`src/rtl/pipe_reg.sv`:
```
`default_nettype none
// ============================================================================
// Module      : pipe_reg
// Description : Two-entry skid-buffered pipeline register. The main register
//               drives out_data and the skid register catches the payload
//               accepted while downstream stalls. in_ready and out_valid are
//               decoded from flops only, so no combinational path crosses
//               the stage in either direction.
// Revision    : 1.0 - initial release
// ============================================================================
module pipe_reg #(
    parameter int               WIDTH   = 32,
    parameter logic [WIDTH-1:0] RST_VAL = {WIDTH{1'b0}}
) (
    input  logic             clk,
    input  logic             rst,
    input  logic             flush,
    input  logic             in_valid,
    output logic             in_ready,
    input  logic [WIDTH-1:0] in_data,
    output logic             out_valid,
    input  logic             out_ready,
    output logic [WIDTH-1:0] out_data,
    output logic [1:0]       occupancy
);

    // The encoding equals the number of held entries.
    localparam logic [1:0] c_EMPTY = 2'd0;
    localparam logic [1:0] c_BUSY  = 2'd1;
    localparam logic [1:0] c_FULL  = 2'd2;

    logic [1:0]       r_state;
    logic [1:0]       w_state_nxt;
    logic [WIDTH-1:0] r_main;
    logic [WIDTH-1:0] r_skid;
    logic             w_accept;
    logic             w_drain;
    logic             w_load_main_in;
    logic             w_load_main_skid;
    logic             w_load_skid;

    assign w_accept = in_valid & in_ready;
    assign w_drain  = out_valid & out_ready;

    // State register; reset outranks everything else.
    always_ff @(posedge clk) begin
        if (rst) begin
            r_state <= c_EMPTY;
        end else begin
            r_state <= w_state_nxt;
        end
    end

    // Next state and datapath load enables; flush discards any transfer.
    always_comb begin
        w_state_nxt      = r_state;
        w_load_main_in   = 1'b0;
        w_load_main_skid = 1'b0;
        w_load_skid      = 1'b0;
        if (flush) begin
            w_state_nxt = c_EMPTY;
        end else begin
            case (r_state)
                c_EMPTY: begin
                    if (w_accept) begin
                        w_load_main_in = 1'b1;
                        w_state_nxt    = c_BUSY;
                    end
                end
                c_BUSY: begin
                    if (w_accept && w_drain) begin
                        w_load_main_in = 1'b1;
                    end else if (w_accept) begin
                        w_load_skid = 1'b1;
                        w_state_nxt = c_FULL;
                    end else if (w_drain) begin
                        // main keeps its value so out_data holds the last payload
                        w_state_nxt = c_EMPTY;
                    end
                end
                c_FULL: begin
                    // in_ready is low here, so only a drain can happen
                    if (w_drain) begin
                        w_load_main_skid = 1'b1;
                        w_state_nxt      = c_BUSY;
                    end
                end
                default: begin
                    w_state_nxt = c_EMPTY;
                end
            endcase
        end
    end

    // Payload registers; reset and flush both restore RST_VAL.
    always_ff @(posedge clk) begin
        if (rst || flush) begin
            r_main <= RST_VAL;
            r_skid <= RST_VAL;
        end else begin
            if (w_load_main_in) begin
                r_main <= in_data;
            end else if (w_load_main_skid) begin
                r_main <= r_skid;
            end
            if (w_load_skid) begin
                r_skid <= in_data;
            end
        end
    end

    // Handshake and status outputs decoded purely from the state flops.
    always_comb begin
        in_ready  = (r_state != c_FULL);
        out_valid = (r_state != c_EMPTY);
        occupancy = r_state;
    end

    assign out_data = r_main;

endmodule
`default_nettype wire

```
`config.mk`:
```
export PLATFORM = asap7
export DESIGN_NAME = pipe_reg
export DESIGN_NICKNAME = d
export VERILOG_FILES = /design/src/rtl/pipe_reg.sv
export SDC_FILE = /design/constraint.sdc
export NUM_CORES = 1
export LEC_CHECK = 0
export BUFFER_PORTS_ARGS = -buffer_cell BUFx4_ASAP7_75t_R
export CORE_UTILIZATION = 55
export CORNER = TC
export DETAILED_ROUTE_END_ITERATION = 10
export PLACE_DENSITY = 0.8
export SYNTH_ARGS = -nofsm -noshare
export SYNTH_HDL_FRONTEND = slang
export SYNTH_SLANG_ARGS = --single-unit
```
`constraint.sdc`:
```
# times in ps, capacitances in fF
create_clock -name clk -period 385 [get_ports clk]
set_input_delay 19.25 -clock clk [delete_from_list [all_inputs] [get_ports clk]]
set_output_delay 19.25 -clock clk [all_outputs]
set_load 2 [all_outputs]
```
==> summary.md, run 1 <==
| Metric | Value |
|---|---|
| Fin. max-slew vios | 0 |
| First-pass GRT wire length | 1420 µm |
| YS warnings | 1 |
| Status | completed |
| DRC | 0 |
| Slew @ Worst Pin | 125 ps |
| Worst-path clk slew | 39 ps |
| Height of the die | 10.7 µm |
| Hold WC Path Type | in -> reg |
| PostCTS Resize Cnt | 0 |
| Post-Syn Area | 41.8 µm² |
| PortBufs | 72 |
| CTS Root Cell | BUFx2 |
| Leak Pwr | 0.0560 µW |
| Skew final | 6.37 ps |
| Vias in the first global route | 3210 |
| Tmin final | 293 ps |
| Max IR drop VDD | 2720 µV |
| Reg-to-Reg Start | occupancy[1]$_SDFFE_PP0P_ |
| Setup ws final | 92.5 ps |
| Number of fill cells | 345 |
| Total wire length | 857 µm |
| RR Endpoint | r_skid[14]$_SDFFE_PP0P_ |
| Hold path cells | 3 |
| Setup violations, final | 0 |
| Vias | 3233 |
| Yosys reg bits | 66 |
| Largest net degree at the start of global routing | 36 |
| Worst Hold End | r_skid[11]$_SDFFE_PP0P_ |
| Critical Path End Type | flip-flop |
| Max H-tree Level | 3 |
| Synthesized Nets | 344 |
| Initial Utilization | 57.7% |
| Headroom to the max-slew limit | 61.0% |
| Startpoint types | flip-flop |
| Final ANT Viol Nets | 0 |
| Drt initial violations | 71 |
| Vias per cell | 6.40 |
| Min-delay src | in_data[11] |
| Commonest non-fill, non-tap cell in the layout | NAND2x1 |
| Setup TNS | 0 ps |
| Clock tree sinks | 66 |
| Sequential area share after synthesis | 46.1% |
| Fin nets | 475 |
| Max_cap viols | 0 |
| Max Clock Freq | 3.42 GHz |
| Most frequent cells in the layout | NAND2x1 (100), BUFx2 (75), BUFx4 (72) |
| Clock tree buffer depth | 2 |
| Worst reg-to-reg path cell count | 5 |
| DP Wirelength | 508 µm |
| M4 WL | 94 µm |
| Distinct cells, synth | 21 |
| Setup slack, reg-to-reg | 92 ps |
| Final GP Congestion | 0.507 |
| Endpoints failing hold | 0 |
| Antenna cells | 0 |
| Gate count of the mapped netlist | 307 |
| Row count | 31 |
| WL M3 | 404 µm |
| Worst EP arrival | 343 ps |
| Syn Area/Cell | 0.136 µm² |
| Die X | 10.7 µm |
| Grt ovf | 0 |
| Die ar. | 115 µm² |
| TritonCTS clock tree | built |
| Drt first pass iters | 4 |
| Clock Latency Late Sink | 64 ps |
| Crit Path Class | reg -> reg |
| Final period utilization | 76.0% |
| Core area | 72.3 µm² |
| Crit Path Max Fanout | 32 |
| Wire per inst | 1.70 µm |
| Fin area | 55.7 µm² |
| PwrDens | 8040 mW/mm² |
| Share of cells above drive strength 1 | 45.1% |
| Area grow syn2layout | 33.3% |
| RSZ-0062 raised after global routing | false |
| Post-DP Area | 48.5 µm² |
| M2 wire length | 307 µm |
| Boundary pin count | 73 |
| Pre-CTS setup slack | 97.8 ps |
| CTS Buf Count | 9 |
| GR Util All Layers | 9.69% |
| Critical Path RT | 436 ps |
## metrics by stage
stage | power, µW | std cells | utilization, % | hold WS, ps
floorplan | 238 | 307 | - | 26.2
global placement | 256 | 423 | 67.1 | 51.8
detailed placement | 256 | 423 | 67.1 | 51.9
CTS | 447 | 504 | 76.9 | 1.13
global route | 457 | 505 | 77.0 | 1.14
finish | 447 | 505 | 77.0 | 5.27
## kinds of logic after synthesis
group / after synthesis / share of synthesized area, %
AOI/OAI and AO/OA: 69 / 19.1
buffers and inverters: 62 / 11.6
DFF: 66 / 46.1
and+or+nand+nor: 110 / 23.1
## per-layer routing
layer	vias to the layer above	track usage (%)	share of wire, %
M1	1298	-	-
M2	1675	20.7	36
M3	208	18.7	47
M4	52	3.53	11
M5	0	4.69	6.0
M6	0	0	0
M7	-	0	0
## synthesized netlist by cell type (all sizes together)
cell type	instances	area [µm²]
NAND2	100	8.75
DFFHQN	66	19.2
INV	36	1.63
AO32	32	3.73
OA211	32	3.73
BUF	26	3.22
AND4	2	0.204
NOR2	2	0.175
OA21	2	0.204
OAI21	2	0.233
OR3	2	0.175
AND2	1	0.0875
AND3	1	0.0875
AO21	1	0.0875
OR2	1	0.0875
OR4	1	0.102
## registers in the layout (all words and copies together) (netlist names)
name       flops
r_skid        32
out_data      32
occupancy      2
## timing repair
| item | in CTS | in global routing |
|---|---|---|
| setup buffers | 0 | 0 |
| endpoints found under the hold margin | 65 | 1 |
| endpoints found under the setup margin | 0 | 0 |
| hold buffers | 65 | 1 |
## report_power, final
| part | internal, µW | total [µW] | switching, µW | leakage [µW] |
|---|---|---|---|---|
| combinational | 29.5 | 48.8 | 19.3 | 0.0382 |
| sequential | 207 | 210 | 3.08 | 0.0145 |
| clock | 110 | 189 | 78.7 | 0.00320 |
| total | 346 | 447 | 101 | 0.0560 |
## worst max-delay path, cell delays in order, from the launching register on
cell and delay, ps:
DFFHQNx1 83, NAND2x1 25, OR3x1 70, BUFx6f 49
NAND2x1 18, OA211x2 28
## worst max path at each step
stage                              startpoint                 endpoint  slack (ps)  depth (start not counted)
global route        occupancy[1]$_SDFFE_PP0P_  r_skid[16]$_SDFFE_PP0P_          84                          5
detailed placement  occupancy[1]$_SDFFE_PP0P_  r_skid[12]$_SDFFE_PP0P_          98                          5
finish              occupancy[1]$_SDFFE_PP0P_  r_skid[14]$_SDFFE_PP0P_          92                          5
global placement    occupancy[1]$_SDFFE_PP0P_  r_skid[12]$_SDFFE_PP0P_         105                          5
floorplan           occupancy[0]$_SDFFE_PP0P_  r_skid[10]$_SDFFE_PP0P_         150                          7
CTS                 occupancy[1]$_SDFFE_PP0P_  r_skid[16]$_SDFFE_PP0P_          96                          5
## final cells by class
| class | count | area (µm²) | share of cell area, % |
|---|---|---|---|
| Clock buffer | 14 | 2.14 | 3.85 |
| Clock inverter | 2 | 0.190 | 0.341 |
| Inverter | 36 | 1.63 | 2.93 |
| Multi-Input combinational cell | 179 | 17.7 | 31.7 |
| Sequential cell | 66 | 19.2 | 34.6 |
| Tap cell | 62 | 1.81 | 3.25 |
| Timing Repair Buffer | 146 | 13.0 | 23.3 |
Power figures use the tool's default switching activity.
==> inputs of run 2 (changes only) <==
==> constraint.sdc (replaced) <==
# times in ps, capacitances in fF
create_clock -name clk -period 290 [get_ports clk]
set_input_delay 14.5 -clock clk [delete_from_list [all_inputs] [get_ports clk]]
set_output_delay 14.5 -clock clk [all_outputs]
set_load 2 [all_outputs]
==> run 2 against run 1 <==
Net effect:
- total power increased by 37%
- critical endpoint is now out_data[20]$_SDFFE_PP0P_
- sequential cell count is the same
- clock-buffer cell count stayed put
- register-to-register slack worse by 74 ps
- global-route usage is 0.15 points lower
- sequential power grew 33%
==> summary.md, run 2 (synthesis results as in run 1) <==
| Metric | Value |
|---|---|
| Status | completed |
| Area grow syn2layout | 37.5% |
| Wire per inst | 1.67 µm |
| Skew final | 5.49 ps |
| Core area | 72.3 µm² |
| Reg-to-Reg Start | occupancy[0]$_SDFFE_PP0P_ |
| DP Wirelength | 516 µm |
| Boundary pin count | 73 |
| Die X | 10.7 µm |
| Max_cap viols | 0 |
| Drt initial violations | 80 |
| Vias | 3364 |
| Min-delay src | in_data[8] |
| M2 wire length | 325 µm |
| Crit Path Class | reg -> reg |
| PortBufs | 72 |
| Setup TNS | 0 ps |
| CTS Buf Count | 9 |
| Drt first pass iters | 3 |
| Max Clock Freq | 3.68 GHz |
| GR Util All Layers | 9.54% |
| Worst reg-to-reg path cell count | 5 |
| Commonest non-fill, non-tap cell in the layout | NAND2x1 |
| Setup fix buffers added after clock tree synthesis | 0 |
| CTS Root Cell | BUFx2 |
| Final GP Congestion | 0.512 |
| Setup violations, final | 0 |
| Row count | 31 |
| Grt ovf | 0 |
| Vias in the first global route | 3164 |
| RSZ-0062 raised after global routing | false |
| Largest net degree at the start of global routing | 43 |
| RR Endpoint | out_data[20]$_SDFFE_PP0P_ |
| Max IR drop VDD | 3270 µV |
| Post-DP Area | 48.6 µm² |
| Worst Hold End | out_data[8]$_SDFFE_PP0P_ |
| Headroom to the max-slew limit | 64.5% |
| WHS | 5.48 ps |
| Clock Latency Late Sink | 65 ps |
| DR top layer | M5 |
| Most frequent cells in the layout | NAND2x1 (100), BUFx2 (96), BUFx4 (72) |
| Share of cells above drive strength 1 | 47.9% |
| Final Power | 611 µW |
| Crit Path Max Fanout | 21 |
| Fin. max-slew vios | 0 |
| Clock tree sinks | 66 |
| Die ar. | 115 µm² |
| M4 WL | 86 µm |
| Startpoint types | flip-flop |
| Tmin final | 272 ps |
| Max H-tree Level | 3 |
| Critical Path End Type | flip-flop |
| Hold path cells | 4 |
| Final period utilization | 93.7% |
| Fin area | 57.4 µm² |
| TritonCTS clock tree | built |
| Clock tree buffer depth | 2 |
| Slew @ Worst Pin | 114 ps |
| Worst EP arrival | 322 ps |
| Antenna cells | 0 |
| WL M3 | 432 µm |
| Fin nets | 498 |
| DRC | 0 |
| Critical Path RT | 340 ps |
| Vias per cell | 6.37 |
| Total wire length | 880 µm |
| PwrDens | 10600 mW/mm² |
| Hold WC Path Type | in -> reg |
| Final ANT Viol Nets | 0 |
| Worst-path clk slew | 38 ps |
| First-pass GRT wire length | 1390 µm |
| Leak Pwr | 0.0578 µW |
| Height of the die | 10.7 µm |
| Setup slack, reg-to-reg | 18 ps |
| Endpoints failing hold | 0 |
| Initial Utilization | 57.7% |
## run 2: cell count changes in the layout (fill, tap and decap cells not counted), sizes merged
cell / change
BUF: +23
## run 2: layer usage
layer	global-route usage (%)	vias to the layer above
M2	20.1	1757
M7	0	-
M5	3.86	0
M4	4.00	50
M1	-	1344
M6	0	0
M3	18.7	213
## run 2: area by class of cell
class                   count  area (µm²)
inverters                  36        1.63
clock buffers              14        2.29
fillers                   327        14.9
multi-input cells         179        17.7
repair buffers            169        14.6
clock inverters             2       0.175
well taps                  62        1.81
flip-flops and latches     66        19.2
## run 2: worst max path at each step
stage          cells after the start                        end                      start
2_1_floorplan                      7    r_skid[10]$_SDFFE_PP0P_  occupancy[0]$_SDFFE_PP0P_
3_3_place_gp                       5  out_data[17]$_SDFFE_PP0P_  occupancy[0]$_SDFFE_PP0P_
3_5_place_dp                       5  out_data[19]$_SDFFE_PP0P_  occupancy[0]$_SDFFE_PP0P_
4_1_cts                            5  out_data[19]$_SDFFE_PP0P_  occupancy[0]$_SDFFE_PP0P_
5_1_grt                            5  out_data[20]$_SDFFE_PP0P_  occupancy[0]$_SDFFE_PP0P_
6_report                           5  out_data[20]$_SDFFE_PP0P_  occupancy[0]$_SDFFE_PP0P_
## run 2: where the power goes
group | internal [µW] | switching (µW) | total [µW]
clock | 157 | 106 | 263
combinational | 42.7 | 26.2 | 69.0
sequential | 274 | 4.75 | 279
total | 474 | 137 | 611
## run 2: stage by stage
stage / instances / setup WS, ps / util (%)
after CTS: 508 / 25.0 / 77.4
after global placement: 425 / 32.1 / 67.2
after global routing: 528 / 10.8 / 79.4
after floorplan: 307 / 54.8 / -
after detailed placement: 425 / 29.6 / 67.2
final: 528 / 18.3 / 79.4
## run 2: timing repair
item,4_1_cts,5_1_grt
hold endpoints to repair,65,20
hold buffers,67,20
gates resized for setup,0,0
endpoints found under the setup margin,0,0
## run 2: worst max-delay path, cell delays in order, from the launching register on
cell and delay [ps]:
DFFHQNx1 92, INVx3 18, OR4x1 41, BUFx3 42, NAND2x1 23, AO32x1 28
